$ cat src/rtl/param_cpu_core.sv
// rtl/param_cpu_core.sv - parametrised multi-cycle accumulator/register CPU core
module param_cpu_core #(
  parameter int  DATA_W   = 8,
  parameter int  NUM_REGS = 4,
  parameter int  ADDR_W   = 8,
  localparam int RS_W     = $clog2(NUM_REGS),
  localparam int INSTR_W  = 4 + 2 * RS_W
) (
  input  logic               one_shot_clock,
  input  logic               reset,
  input  logic               run,
  input  logic               step,
  output logic [ADDR_W-1:0]  instr_addr,
  input  logic [INSTR_W-1:0] instr_data,
  input  logic [DATA_W-1:0]  in_a,
  input  logic [DATA_W-1:0]  in_b,
  output logic [DATA_W-1:0]  out_data,
  output logic               out_valid,
  output logic [INSTR_W-1:0] ir,
  output logic               carry,
  output logic               zero,
  output logic               halted,
  output logic               phase,
  input  logic [RS_W-1:0]    dbg_sel,
  output logic [DATA_W-1:0]  dbg_data
);

  typedef enum logic [1:0] {
    ST_FETCH = 2'd0,
    ST_EXEC  = 2'd1,
    ST_HALT  = 2'd2
  } state_t;

  localparam logic [3:0] OP_ADD  = 4'h0;
  localparam logic [3:0] OP_SUB  = 4'h1;
  localparam logic [3:0] OP_MUL  = 4'h2;
  localparam logic [3:0] OP_DIV  = 4'h3;
  localparam logic [3:0] OP_SHL  = 4'h4;
  localparam logic [3:0] OP_SHR  = 4'h5;
  localparam logic [3:0] OP_AND  = 4'h6;
  localparam logic [3:0] OP_OR   = 4'h7;
  localparam logic [3:0] OP_MOV  = 4'h8;
  localparam logic [3:0] OP_LDA  = 4'h9;
  localparam logic [3:0] OP_LDB  = 4'hA;
  localparam logic [3:0] OP_OUT  = 4'hB;
  localparam logic [3:0] OP_JNZ  = 4'hC;
  localparam logic [3:0] OP_JMP  = 4'hD;
  localparam logic [3:0] OP_NOP  = 4'hE;
  localparam logic [3:0] OP_HALT = 4'hF;

  state_t              state;
  state_t              state_next;
  logic [ADDR_W-1:0]   pc;
  logic [DATA_W-1:0]   regs [NUM_REGS];

  logic                adv;
  logic [3:0]          opcode;
  logic [RS_W-1:0]     rd;
  logic [RS_W-1:0]     rs;
  logic [DATA_W-1:0]   r_val;
  logic [DATA_W-1:0]   s_val;
  logic [2*DATA_W-1:0] product;
  logic [ADDR_W-1:0]   jump_target;

  logic [DATA_W-1:0]   result;
  logic                carry_new;
  logic                wr_en;
  logic                upd_zero;
  logic                upd_carry;
  logic                do_out;
  logic                do_jump;
  logic                is_halt;

  assign adv         = run | step;
  assign opcode      = ir[INSTR_W-1 -: 4];
  assign rd          = ir[2*RS_W-1 -: RS_W];
  assign rs          = ir[RS_W-1:0];
  assign r_val       = regs[rd];
  assign s_val       = regs[rs];
  assign product     = {{DATA_W{1'b0}}, r_val} * {{DATA_W{1'b0}}, s_val};
  // Size cast truncates a wide operand or zero-extends a narrow one.
  assign jump_target = ADDR_W'(s_val);

  assign instr_addr  = pc;
  assign phase       = (state != ST_FETCH);
  assign halted      = (state == ST_HALT);
  assign dbg_data    = regs[dbg_sel];

  // Decode the held instruction and compute its result, flags and side effects.
  always_comb begin
    result    = r_val;
    carry_new = carry;
    wr_en     = (opcode <= OP_LDB);
    upd_zero  = (opcode <= OP_LDB);
    upd_carry = (opcode <= OP_OR);
    do_out    = 1'b0;
    do_jump   = 1'b0;
    is_halt   = 1'b0;
    case (opcode)
      OP_ADD:  {carry_new, result} = {1'b0, r_val} + {1'b0, s_val};
      OP_SUB:  {carry_new, result} = {1'b0, r_val} - {1'b0, s_val};
      OP_MUL: begin
        result    = product[DATA_W-1:0];
        carry_new = |product[2*DATA_W-1:DATA_W];
      end
      OP_DIV: begin
        if (s_val == '0) begin
          result    = '1;
          carry_new = 1'b1;
        end else begin
          result    = r_val / s_val;
          carry_new = 1'b0;
        end
      end
      OP_SHL: begin
        result    = {r_val[DATA_W-2:0], 1'b0};
        carry_new = r_val[DATA_W-1];
      end
      OP_SHR: begin
        result    = {1'b0, r_val[DATA_W-1:1]};
        carry_new = r_val[0];
      end
      OP_AND: begin
        result    = r_val & s_val;
        carry_new = 1'b0;
      end
      OP_OR: begin
        result    = r_val | s_val;
        carry_new = 1'b0;
      end
      OP_MOV:  result  = s_val;
      OP_LDA:  result  = in_a;
      OP_LDB:  result  = in_b;
      OP_OUT:  do_out  = 1'b1;
      OP_JNZ:  do_jump = (r_val != '0);
      OP_JMP:  do_jump = 1'b1;
      OP_NOP:  do_jump = 1'b0;
      OP_HALT: is_halt = 1'b1;
      default: result  = r_val;
    endcase
  end

  // Phase state register; reset overrides HALT and any partial instruction.
  always_ff @(posedge one_shot_clock) begin
    if (reset) begin
      state <= ST_FETCH;
    end else begin
      state <= state_next;
    end
  end

  // Next phase: alternate FETCH/EXECUTE on advancing edges, park in HALT.
  always_comb begin
    state_next = state;
    case (state)
      ST_FETCH: if (adv) state_next = ST_EXEC;
      ST_EXEC:  if (adv) state_next = is_halt ? ST_HALT : ST_FETCH;
      ST_HALT:  state_next = ST_HALT;
      default:  state_next = ST_FETCH;
    endcase
  end

  // Architectural state: fetch latches ir and bumps pc, execute commits results.
  always_ff @(posedge one_shot_clock) begin
    if (reset) begin
      pc        <= '0;
      ir        <= '0;
      out_data  <= '0;
      out_valid <= 1'b0;
      carry     <= 1'b0;
      zero      <= 1'b0;
      for (int i = 0; i < NUM_REGS; i++) begin
        regs[i] <= '0;
      end
    end else begin
      out_valid <= 1'b0;
      if (adv && state == ST_FETCH) begin
        ir <= instr_data;
        pc <= pc + ADDR_W'(1);
      end else if (adv && state == ST_EXEC) begin
        if (wr_en) begin
          regs[rd] <= result;
        end
        if (upd_zero) begin
          zero <= (result == '0);
        end
        if (upd_carry) begin
          carry <= carry_new;
        end
        if (do_out) begin
          out_data  <= r_val;
          out_valid <= 1'b1;
        end
        if (do_jump) begin
          pc <= jump_target;
        end
      end
    end
  end

endmodule

$ cat config.mk
export PLATFORM = asap7
export DESIGN_NAME = param_cpu_core
export DESIGN_NICKNAME = d
export VERILOG_FILES = /design/src/rtl/param_cpu_core.sv
export SDC_FILE = /design/constraint.sdc
export NUM_CORES = 1
export LEC_CHECK = 0
export ABC_AREA = 1
export BUFFER_PORTS_ARGS = -buffer_cell BUFx2_ASAP7_75t_R
export CAP_MARGIN = 20
export CORE_ASPECT_RATIO = 1.2
export CORE_MARGIN = 1
export CORE_UTILIZATION = 60
export CORNER = TC
export DETAILED_ROUTE_END_ITERATION = 10
export PLACE_DENSITY = 0.91
export SLEW_MARGIN = 20
export SYNTH_ARGS = -nofsm -noshare
export SYNTH_HDL_FRONTEND = slang
export SYNTH_SLANG_ARGS = --single-unit
export TNS_END_PERCENT = 50
$ cat constraint.sdc
# times in ps, capacitances in fF
create_clock -name one_shot_clock -period 1540 [get_ports one_shot_clock]
set_input_delay 308 -clock one_shot_clock [delete_from_list [all_inputs] [get_ports one_shot_clock]]
set_output_delay 308 -clock one_shot_clock [all_outputs]
set_load 1 [all_outputs]
### Word-level counts from Yosys, hierarchy flattened

Memory sizes are Yosys's and may differ from the RTL's. A register that Yosys moved wholly into a read port is not among the register bits.
Index checks and enable logic that the tools add are counted.

* multiplexer cells: 29
* reduce and logical (&&, ||, !) cells: 20
* div/mod/pow operators: 1
* multipliers: 1
* bitwise gates (word level): 5
* $add $sub $neg: 3
* eq/ne operators: 18
* $lt $le $gt $ge: 2

Operators by type and width (count)
* 8-bit one-hot mux with 11 select lines: 1
* 8-bit two-way mux: 5
* 4-bit equality test (second input constant): 7
* 4-bit by 3-bit equality test with 1-bit output (second input constant): 4
* 8-bit zero test: 2
* 8-bit by 8-bit multiplier with 16-bit output: 1
* 2-bit two-way mux: 8
* 8-bit OR reduction: 2
* 1-bit two-way mux: 12
* 8-bit by 8-bit adder with 9-bit output: 1
* 8-bit by 8-bit subtractor with 9-bit output: 1
* 8-bit by 1-bit adder with 8-bit output (second input constant): 1
* 8-bit bitwise AND: 1
* 8-bit by 8-bit divider with 8-bit output: 1
* 4-bit by 2-bit equality test with 1-bit output (second input constant): 2
* 8-bit bitwise OR: 1
* 8-bit nonzero test: 1
* 1-bit one-hot mux with 7 select lines: 1
* 7-bit nonzero test: 1
* 2-bit one-hot mux with 3 select lines: 1
* 3-bit AND reduction: 2
* 2-bit nonzero test: 3
* 4-bit by 1-bit equality test with 1-bit output (second input constant): 1
* 4-bit by 3-bit <= comparator with 1-bit output (second input constant): 1
* 14 further kinds: 18

* output and inout bits: 37
* flip-flop bits (word level): 29
* word-level logic and storage cells: 87
* memory bits (writable): 32
* memories kept: 1

Memories
* regs: depth 4, width 8, rd ports 3, clocked after memory_dff 2, write ports 4, RTL line 54 `logic [DATA_W-1:0] regs [NUM_REGS];`

### Logic depth before layout (Yosys ltp)

Gate-level depths: netlist of run 1.

* word-level depth: 8
* gate-level depth with buffers: 55
* depth with buffers taken out: 52

### Worst setup path after synthesis of run 1

No wires, ideal clock.

* kind: register to register
* start point: register (tool-made name)
* end point: memory regs[2][0]
* stages on the path, launching flop included: 51
* clock period less this slack: 1293.7 ps
* library setup time: 21.2 ps
* arrival time: 1272.5 ps
* setup slack: 246.3 ps
* cell sequence: DFFHQNx1 -> BUFx6f -> INVx8 -> BUFx12f -> OA21x2 -> NOR2x2 -> INVx1 -> BUFx2 -> NOR2x1 -> FAx1 -> INVx1 -> FAx1 -> NAND2x2 -> NOR2x1 -> XOR2x2 -> FAx1 -> MAJx2 -> INVx2 -> [... 15 more ...] -> AOI21x1 -> OAI21x1 -> AND2x2 -> FAx1 -> INVx1 -> NOR2x1 -> OAI21x1 -> OAI21x1 -> NAND2x2 -> NAND2x2 -> NOR2x1 -> NOR2x1 -> XOR2x1 -> AOI21x1 -> OAI21x1 -> AND2x2 -> OAI21x1 -> OAI21x1

RTL lines (RTL line)
* to (decl): 54

==> run_results.csv, run 1 <==
group,metric,value,unit
floorplan,pin_count,67,
setup_path,path_class,"register to register",
logic_synthesis,syn_area,133,um^2
pwr,p_sw,234,uW
floorplan,start_util,60.6,%
detailed_routing,final_antenna_net_count,0,
clock_tree,cts_tree,"built",
logic_synthesis,synth.area.top_cells,"DFFHQNx1 (14%), FAx1 (8.4%), NOR2x1 (8.2%)",
layout,most-common-layout-cells,"INVx1 (213), NOR2x1 (125), NAND2x1 (106)",
clock_tree,cts-buffers-inserted,9,
layout,diodes,0,
logic_synthesis,synthArstFlopShare,0,%
timing,finalCriticalPeriod,1481,ps
logic_synthesis,synth-compound-area-share,30.1,%
layout,fin_area,140,um^2
pwr,clockPowerShare,9.9,%
layout,area_delta_synth_final,4.89,%
detailed_routing,route.detailed.drc,0,
logic_synthesis,synth_flop_cell,"DFFHQNx1",
clock_tree,cts_sinks,65,
pwr,p_comb_share,77.3,%
pwr,vdd_drop_max,1490,uV
hold_path,worstHoldStart,"instr_addr[6]$_SDFFE_PP0P_",
grt,grt_pass1_vias,10215,
logic_synthesis,netlist_instances,1223,
clock_tree,root_buffer,"BUFx4",
pwr,p_int,201,uW
setup_path,cp.required,1589,ps
logic_synthesis,synth_top_area_share,14.2,%
timing,rsz0062_at_grt,"false",
timing,tightest_slew,213,ps
layout,layout-drive-gt1-share,27.7,%
logic_synthesis,ys_ff_latch,65,
layout,final_common_cell,"INVx1",
logic_synthesis,synth_simple_gate_area_share,29.2,%
floorplan,rows,60,
floorplan,die_area,286,um^2
timing,finalMaxSlewViolations,0,
pwr,leakage,119,nW
timing,hold_viol,0,
logic_synthesis,synthesis.nets,1308,
placement,port_buffers,66,
clock_tree,clk_latency,64,ps
run,maxCapViolCount,0,
setup_path,cp_max_fo,17,
timing,max_clock_freq,675,MHz
setup_path,slowest_stage,"DFFHQNx1",
pwr,powerDensity,3110,mW/mm^2
grt,grt_util_all_layers,13.3,%
placement,dp_hpwl,2460,um
clock_tree,h-tree-depth,3,
timing,period_share,96.2,%
detailed_routing,viasPerCell,7.77,
logic_synthesis,synth_comb_area_leader,"compound AO/OA/AOI/OAI gates",
setup_path,worstPathArrival,1530,ps
detailed_routing,wl_per_cell,2.28,um
pwr,p_seq_share,12.8,%
logic_synthesis,yosysSeqAreaShare,14.2,%
logic_synthesis,synth_area_leader_cell,"DFFHQNx1",
floorplan,core,220,um^2
setup_path,cpPeakStageDelay,75,ps
detailed_routing,drt_iter0_drc,201,
setup_path,end_kind,"register",
timing,fin_worst_skew,4.76,ps
detailed_routing,dr_total_vias,10769,
pwr,p_sw_share,53.8,%
placement,routabilityCongestion,0.660,
detailed_routing,drt-pass1-iter-count,4,
floorplan,fp.dieW,15.6,um
pwr,total_power,435,uW
setup_path,crit_path_start_kind,"register",
clock_tree,clock_path_buffers,2,
clock_tree,cts_hold_buf,0,
logic_synthesis,ys_warn_count,1,
placement,post_dp_cell_area,137,um^2
logic_synthesis,synth_xor_area_share,6.04,%
logic_synthesis,yosysUniqueCellTypes,45,
setup_path,crit_top_cell,"OAI21x1",
timing,slew_headroom,33.3,%
grt,grt_pass1_wl,4980,um
logic_synthesis,synth-adder-area-share,8.83,%
logic_synthesis,synth_area_per_cell,0.109,um^2
timing,tns,0,ps
detailed_routing,routed_wl,3160,um
layout,n_fill_cell,1073,
clock_tree,clk_pin_slew_worst_paths,23,ps
hold_path,min_path_type,"register to register",
grt,grt_overflow,0,
floorplan,die_y,18.3,um
layout,nets,1346,
timing,setup_viol,0,
grt,grt_max_degree,33,
run_status,status,"finished clean",
[logic make-up (layout without fill, tap and decap cells)]
group                    Yosys count  count (layout)
AO/OA/AOI/OAI                    360             360
XOR/XNOR                          50              50
adder cells (fa/ha/maj)           59              59
buffers and inverters            280             323
flip-flops                        65              65
AND/OR/NAND/NOR                  409             409
[synth_stat cells (6+ instances only)]
library cell and number:
DFFHQNx1 65, AO22x1 16, OA211x2 14, AO221x1 7, AO32x1 21, OR5x1 6, XOR2x2 42, NAND2x1 106
BUFx6f 8, OAI21x1 70, NOR2x1 125, AND2x2 77, INVx1 213, NAND3x1 11, INVx2 10, OA21x2 66
AO21x1 78, AND3x1 31, OR3x1 14, NOR2x2 15, FAx1 55, AOI21x1 71, BUFx2 38, XNOR2x2 7
NAND2x2 6, OAI22x1 7
[final timing paths]
kind,to,depth (start not counted),slack (ps)
setup reg to reg,regs[3][0]$_DFFE_PP_,50,59
hold reg to reg,instr_addr[6]$_SDFFE_PP0P_,2,70
hold / removal,instr_addr[6]$_SDFFE_PP0P_,2,70
setup / recovery,regs[3][0]$_DFFE_PP_,50,59
[power groups by stage]
stage	Combinational [mW]	Sequential, mW	Clock [mW]
2_1_floorplan	0.307	0.0561	0
4_1_cts	0.333	0.0556	0.0429
3_3_place_gp	0.327	0.0576	0
5_1_grt	0.349	0.0557	0.0447
6_report	0.336	0.0556	0.0431
3_5_place_dp	0.331	0.0577	0
[worst max-delay path: cells and delay by family, from the launching register on]
family | cells | cell delay [ps]
compound gates | 15 | 329
buf+inv | 10 | 267
xor+xnor | 2 | 69
flops | 1 | 75
simple gates | 16 | 469
fa+ha+maj | 7 | 239
[state kept, by name, summed over array words and instances (netlist names), named ones only]
name        cells
carry           1
instr_addr      8
ir              8
out_data        8
out_valid       1
regs           32
state           2
zero            1
[per-stage QoR]
stage / worst slack (ps) / util [%] / hold WS (ps) / cells
after global placement: 91.2 / 62.6 / 68.2 / 1369
after detailed placement: 54.2 / 62.6 / 69.1 / 1369
after CTS: 55.3 / 63.5 / 69.6 / 1385
final: 58.9 / 63.6 / 69.9 / 1386
after floorplan: 246 / - / 64.6 / 1223
after global routing: 2.56 / 63.6 / 71.7 / 1386
[metal layers]
layer,GRT usage [%],routed length (um)
M7,0,0
M4,3.76,468
M2,26.9,868
M6,0,3
M3,29.8,1670
M5,4.21,151
[timing repair]
item | 4_1_cts | 5_1_grt
gates resized for setup | 0 | 1
endpoints found under the setup margin | 0 | 5
setup buffers | 0 | 1
[layout make-up]
class / instances / area, um^2 / area share [%]
repair buffers: 81 / 6.12 / 4.39
well taps: 120 / 3.50 / 2.51
clock inverters: 2 / 0.175 / 0.125
clock buffers: 14 / 1.91 / 1.37
multi-input cells: 878 / 98.7 / 70.7
inverters: 226 / 10.2 / 7.34
flip-flops and latches: 65 / 19.0 / 13.6
No activity file was read; power rests on OpenSTA's default activity.
==> run 2, diff against run 1 <==
--- a/config.mk
+++ b/config.mk
@@ -10,10 +10,10 @@
 export CAP_MARGIN = 20
 export CORE_ASPECT_RATIO = 1.2
 export CORE_MARGIN = 1
-export CORE_UTILIZATION = 60
+export CORE_UTILIZATION = 55
 export CORNER = TC
 export DETAILED_ROUTE_END_ITERATION = 10
-export PLACE_DENSITY = 0.91
+export PLACE_DENSITY = 0.85
 export SLEW_MARGIN = 20
 export SYNTH_ARGS = -nofsm -noshare
 export SYNTH_HDL_FRONTEND = slang
==> run 2 against run 1 <==
Against the previous run:
- total power down 0.47%
- die area up 8.0%
- clock-buffer cell count down 1
- via count down 0.59%
- wire length up 2.2%
- hold slack worse by 1.1 ps
- critical path type unchanged
- largest power group unchanged
==> run_results.csv, run 2 (synthesized netlist as in run 1, its figures left out) <==
group,metric,value,unit
clock_tree,root_buffer,"BUFx4",
layout,final_common_cell,"INVx1",
timing,setup_viol,0,
setup_path,cp_max_fo,17,
floorplan,rows,62,
detailed_routing,wl_m4,436,um
layout,fin_area,140,um^2
layout,layout-drive-gt1-share,28.0,%
layout,n_fill_cell,1264,
detailed_routing,wl_per_cell,2.32,um
grt,grt_pass1_vias,10113,
detailed_routing,drt-m2-wl,938,um
setup_path,crit_top_cell,"OAI21x1",
setup_path,worstPathArrival,1517,ps
layout,diodes,0,
clock_tree,clk_pin_slew_worst_paths,23,ps
clock_tree,h-tree-depth,3,
detailed_routing,final_antenna_net_count,0,
layout,area_delta_synth_final,4.92,%
setup_path,cp.required,1590,ps
detailed_routing,route.detailed.drc,0,
detailed_routing,drt_iter0_drc,234,
clock_tree,cts_sinks,65,
grt,m2_usage,27.0,%
grt,grt_pass1_wl,5090,um
layout,finalNonFillerCells,1394,
floorplan,core,237,um^2
timing,tns,0,ps
detailed_routing,routed_wl,3230,um
floorplan,fp.dieW,16.2,um
timing,worst_slack,72.4,ps
setup_path,slowest_stage,"DFFHQNx1",
hold_path,min_path_type,"register to register",
layout,utilization,59.0,%
clock_tree,clk_latency,64,ps
placement,routabilityCongestion,0.646,
timing,fin_worst_skew,4.71,ps
timing,finalMaxSlewViolations,0,
layout,most-common-layout-cells,"INVx1 (213), NOR2x1 (125), NAND2x1 (106)",
floorplan,pin_count,67,
layout,largest-register,"regs",
grt,grt_util_all_layers,12.8,%
setup_path,path_class,"register to register",
placement,dp_hpwl,2500,um
hold_path,worstHoldStart,"instr_addr[6]$_SDFFE_PP0P_",
pwr,total_power,433,uW
placement,place_inst,1373,
floorplan,start_util,56.2,%
placement,post_dp_cell_area,138,um^2
layout,largest_register_ffs,32,
clock_tree,cts_hold_buf,0,
timing,rsz0062_at_grt,"false",
run,maxCapViolCount,0,
pwr,powerDensity,3100,mW/mm^2
setup_path,crit_path_start_kind,"register",
grt,grtUsagem3,28.9,%
layout,regArea,19.0,um^2
grt,grt_max_degree,34,
timing,hold_viol,0,
run_status,status,"finished clean",
timing,hold_ws,68.8,ps
floorplan,die_area,308,um^2
setup_path,end_kind,"register",
timing,slew_headroom,39.5,%
placement,place_ws,32.6,ps
clock_tree,cts_tree,"built",
grt,grt_overflow,0,
detailed_routing,m3_length,1740,um
timing,finalCriticalPeriod,1468,ps
pwr,leakage,119,nW
placement,port_buffers,66,
floorplan,die_y,19.0,um
clock_tree,cts-buffers-inserted,9,
detailed_routing,dr_total_vias,10705,
layout,nets,1350,
timing,period_share,95.3,%
clock_tree,clock_path_buffers,2,
timing,max_clock_freq,681,MHz
timing,tightest_slew,194,ps
setup_path,cpPeakStageDelay,75,ps
detailed_routing,viasPerCell,7.68,
grt,grtUsagem4,2.62,%
pwr,vdd_drop_max,1410,uV
layout,multi_input_area,98.7,um^2
grt,grt_busiest_layer,"M3",
detailed_routing,drt-pass1-iter-count,4,
-- run 2: changes by cell type in the layout (fill, tap and decap cells not counted) --
cell and delta:
BUFx24 -1, BUFx3 +4, BUFx10 -1, INVx5 +1, BUFx4f +1
-- run 2: worst max-delay path, delay by kind of cell (launching register included) --
| kind | cells | cell delay [ps] |
|---|---|---|
| AOI/OAI and AO/OA | 15 | 342 |
| xor gates and xnor gates | 2 | 69 |
| adders and majority gates | 7 | 240 |
| buffers and inverters | 9 | 236 |
| DFF | 1 | 75 |
| and+or+nand+nor | 16 | 473 |
-- run 2: path summary, 6_finish.rpt --
kind                                                    to  slack, ps  depth (start not counted)
worst max-delay path                  regs[3][0]$_DFFE_PP_         72                         49
worst min-delay path            instr_addr[6]$_SDFFE_PP0P_         69                          2
worst max register to register        regs[3][0]$_DFFE_PP_         72                         49
worst min register to register  instr_addr[6]$_SDFFE_PP0P_         69                          2
-- run 2: area by class of cell --
type / instances / area share (%)
multi-input combinational: 878 / 70.7
tap: 124 / 2.59
clock inverter: 3 / 0.198
timing repair buffer: 85 / 4.64
clock buffer: 13 / 0.992
sequential: 65 / 13.6
inverter: 226 / 7.34
-- run 2: report_power, final --
group,internal [mW],switching (mW)
Clock,0.0167,0.0193
Combinational,0.127,0.214
Sequential,0.0526,0.00298
-- run 2: per-layer routing --
metal  up-vias  share of wire, %
M6           0                 0
M2        5749                29
M1        3933                 -
M4         115                14
M5           0               3.6
M7           -                 0
M3         908                54
-- run 2: what timing repair did --
| action | 4_1_cts | 5_1_grt |
|---|---|---|
| resized for setup | 0 | 1 |
| setup endpoints to repair | 0 | 5 |
| setup buffers | 0 | 5 |
==> run 3, diff against run 2 <==
--- a/config.mk
+++ b/config.mk
@@ -5,7 +5,6 @@
 export SDC_FILE = /design/constraint.sdc
 export NUM_CORES = 1
 export LEC_CHECK = 0
-export ABC_AREA = 1
 export BUFFER_PORTS_ARGS = -buffer_cell BUFx2_ASAP7_75t_R
 export CAP_MARGIN = 20
 export CORE_ASPECT_RATIO = 1.2
==> run 3 against run 2 <==
Against the previous run:
- sequential power is 4% higher
- clock skew up 0.052 ps
- combinational power is 2% lower
- total power decreased by 0.64%
- fmax decreased by 1.3%
- utilization is 1.0 points lower
- cell count shrank 6.6%
- design area grew 0.97%
- critical path depth decreased by 3
==> run_results.csv, run 3 <==
group,metric,value,unit
run_status,status,"finished clean",
logic_synthesis,synthArstFlopShare,0,%
layout,final_common_cell,"INVx1",
pwr,powerDensity,3050,mW/mm^2
setup_path,crit_path_start_kind,"register",
clock_tree,clock_path_buffers,2,
floorplan,fp.dieW,16.3,um
layout,finalNonFillerCells,1302,
timing,rsz0062_at_grt,"false",
logic_synthesis,synth.area.top_cells,"DFFHQNx1 (14%), FAx1 (8.3%), AND2x2 (6.2%)",
clock_tree,clk_pin_slew_worst_paths,24,ps
pwr,total_power,430,uW
placement,place_inst,1286,
logic_synthesis,synth_area_per_cell,0.117,um^2
setup_path,end_kind,"register",
clock_tree,cts_sinks,65,
detailed_routing,wl_per_cell,2.45,um
timing,slew_headroom,36.7,%
clock_tree,root_buffer,"BUFx4",
clock_tree,cts_resized,0,
timing,fin_worst_skew,4.76,ps
detailed_routing,final_antenna_net_count,0,
logic_synthesis,ys_warn_count,1,
setup_path,r2r_slack,53,ps
clock_tree,h-tree-depth,3,
layout,nets,1256,
floorplan,rows,63,
timing,worst_slack,53.3,ps
setup_path,cpPeakStageDelay,52,ps
layout,layout-drive-gt1-share,37.5,%
hold_path,min_path_type,"register to register",
detailed_routing,m3_length,1780,um
logic_synthesis,yosysSeqAreaShare,13.9,%
logic_synthesis,syn_area,136,um^2
logic_synthesis,yosys.cell_count.top_type,"INVx1",
hold_path,worstHoldStart,"regs[3][1]$_DFFE_PP_",
detailed_routing,drt-pass1-iter-count,5,
clock_tree,cts-buffers-inserted,9,
setup_path,path_class,"register to register",
timing,finalCriticalPeriod,1487,ps
timing,setup_viol,0,
layout,n_fill_cell,1222,
grt,grt_max_degree,33,
placement,routabilityCongestion,0.620,
grt,grt_overflow,0,
timing,max_clock_freq,673,MHz
logic_synthesis,synth_commonest_cells,"INVx1 (139), AND2x2 (97), NAND2x1 (90)",
pwr,vdd_drop_max,1480,uV
timing,tightest_slew,202,ps
floorplan,die_area,314,um^2
layout,largest_register_ffs,32,
placement,dp_hpwl,2460,um
detailed_routing,wl_m4,340,um
timing,tns,0,ps
setup_path,slowest_stage,"DFFHQNx1",
setup_path,worstPathArrival,1537,ps
pwr,leakage,125,nW
clock_tree,clk_latency,63,ps
timing,period_share,96.5,%
detailed_routing,routed_wl,3190,um
timing,finalMaxSlewViolations,0,
timing,hold_viol,0,
grt,grt_util_all_layers,12.3,%
grt,grt_pass1_vias,10080,
floorplan,start_util,55.8,%
setup_path,cp.required,1590,ps
timing,hold_ws,56.2,ps
layout,most-common-layout-cells,"INVx1 (139), AND2x2 (97), NAND2x1 (90)",
floorplan,die_y,19.2,um
logic_synthesis,yosysUniqueCellTypes,56,
layout,area_delta_synth_final,3.75,%
detailed_routing,dr_total_vias,10769,
setup_path,r2r-end,"regs[1][0]$_SDFFCE_PN0P_",
floorplan,core,243,um^2
layout,regArea,19.0,um^2
clock_tree,cts_tree,"built",
setup_path,worstRegToRegCells,46,
hold_path,hold_end,"regs[3][1]$_DFFE_PP_",
logic_synthesis,synth_flop_cell,"DFFHQNx1",
layout,multi_input_area,104,um^2
logic_synthesis,synth_area_leader_cell,"DFFHQNx1",
logic_synthesis,synth_top_area_share,13.9,%
clock_tree,cts_setup_buffers,0,
clock_tree,cts_hold_buf,0,
detailed_routing,drt_iter0_drc,361,
detailed_routing,route.detailed.drc,0,
detailed_routing,viasPerCell,8.27,
placement,port_buffers,66,
run,maxCapViolCount,0,
layout,largest-register,"regs",
layout,diodes,0,
logic_synthesis,synthesis.nets,1242,
setup_path,cp_max_fo,26,
placement,place_ws,65.4,ps
detailed_routing,drt-m2-wl,970,um
setup_path,crit_top_cell,"FAx1",
floorplan,pin_count,67,
logic_synthesis,ys_ff_latch,65,
grt,grt_pass1_wl,5020,um
logic_synthesis,netlist_instances,1157,
hold_path,worstHoldPathCells,1,
-- run 3: cell count changes in the layout (fill, tap and decap cells not counted), sizes merged, moves of 25 or more --
cell / change
INV: -82
AO221: +25
AO211: +25
OAI21: -40
OA21: -27
OR3: +33
XNOR2: +44
AOI21: -60
OA211: +42
XOR2: -37
NOR2: -93
-- run 3: kinds of logic after synthesis --
logic type,share of synthesized area (%)
buffers and inverters,9.61
adders and majority gates,9.61
xor gates and xnor gates,6.77
and+or+nand+nor,26.7
DFF,13.9
AOI/OAI and AO/OA,33.3
-- run 3: worst max path at each step --
stage	from	end
3_3_place_gp	register	regs[1][0]$_SDFFCE_PN0P_
5_1_grt	register	regs[1][0]$_SDFFCE_PN0P_
4_1_cts	register	regs[1][0]$_SDFFCE_PN0P_
2_1_floorplan	register	regs[0][0]$_SDFFCE_PN0P_
3_5_place_dp	register	regs[1][0]$_SDFFCE_PN0P_
6_report	register	regs[1][0]$_SDFFCE_PN0P_
-- run 3: layer usage --
metal  up-vias  track usage [%]  share of wire [%]
M1        3968                -                  -
M3         821             29.1                 56
M6           0                0                  0
M4         116             1.75                 11
M2        5862             25.3                 30
M7           -                0                  0
M5           2             2.78                3.1
-- run 3: report_power, final --
part / total, mW / leakage [nW] / switching (mW) / internal [mW]
combinational: 0.333 / 108 / 0.182 / 0.151
sequential: 0.0576 / 14.4 / 0.00400 / 0.0536
clock: 0.0394 / 2.34 / 0.0191 / 0.0203
total: 0.430 / 125 / 0.205 / 0.225
-- run 3: stage by stage --
step / area, um^2 / utilization [%]
after floorplan: 136 / -
after global placement: 139 / 57.2
after detailed placement: 139 / 57.2
after CTS: 141 / 57.9
after global routing: 141 / 57.9
final: 141 / 57.9
-- run 3: critical path, delay by kind of cell, from the launching register on --
family | cells | cell delay (ps)
AOI/OAI and AO/OA | 15 | 484
DFF | 1 | 52
buffers and inverters | 7 | 171
and+or+nand+nor | 12 | 350
xor gates and xnor gates | 4 | 155
adders and majority gates | 8 | 247
-- run 3: final cells by class --
| type | instances | share of cell area, % |
|---|---|---|
| clock buffer | 13 | 1.15 |
| clock inverter | 3 | 0.176 |
| inverter | 144 | 4.61 |
| multi-input combinational | 870 | 73.7 |
| sequential | 65 | 13.4 |
| tap | 126 | 2.61 |
| timing repair buffer | 81 | 4.34 |
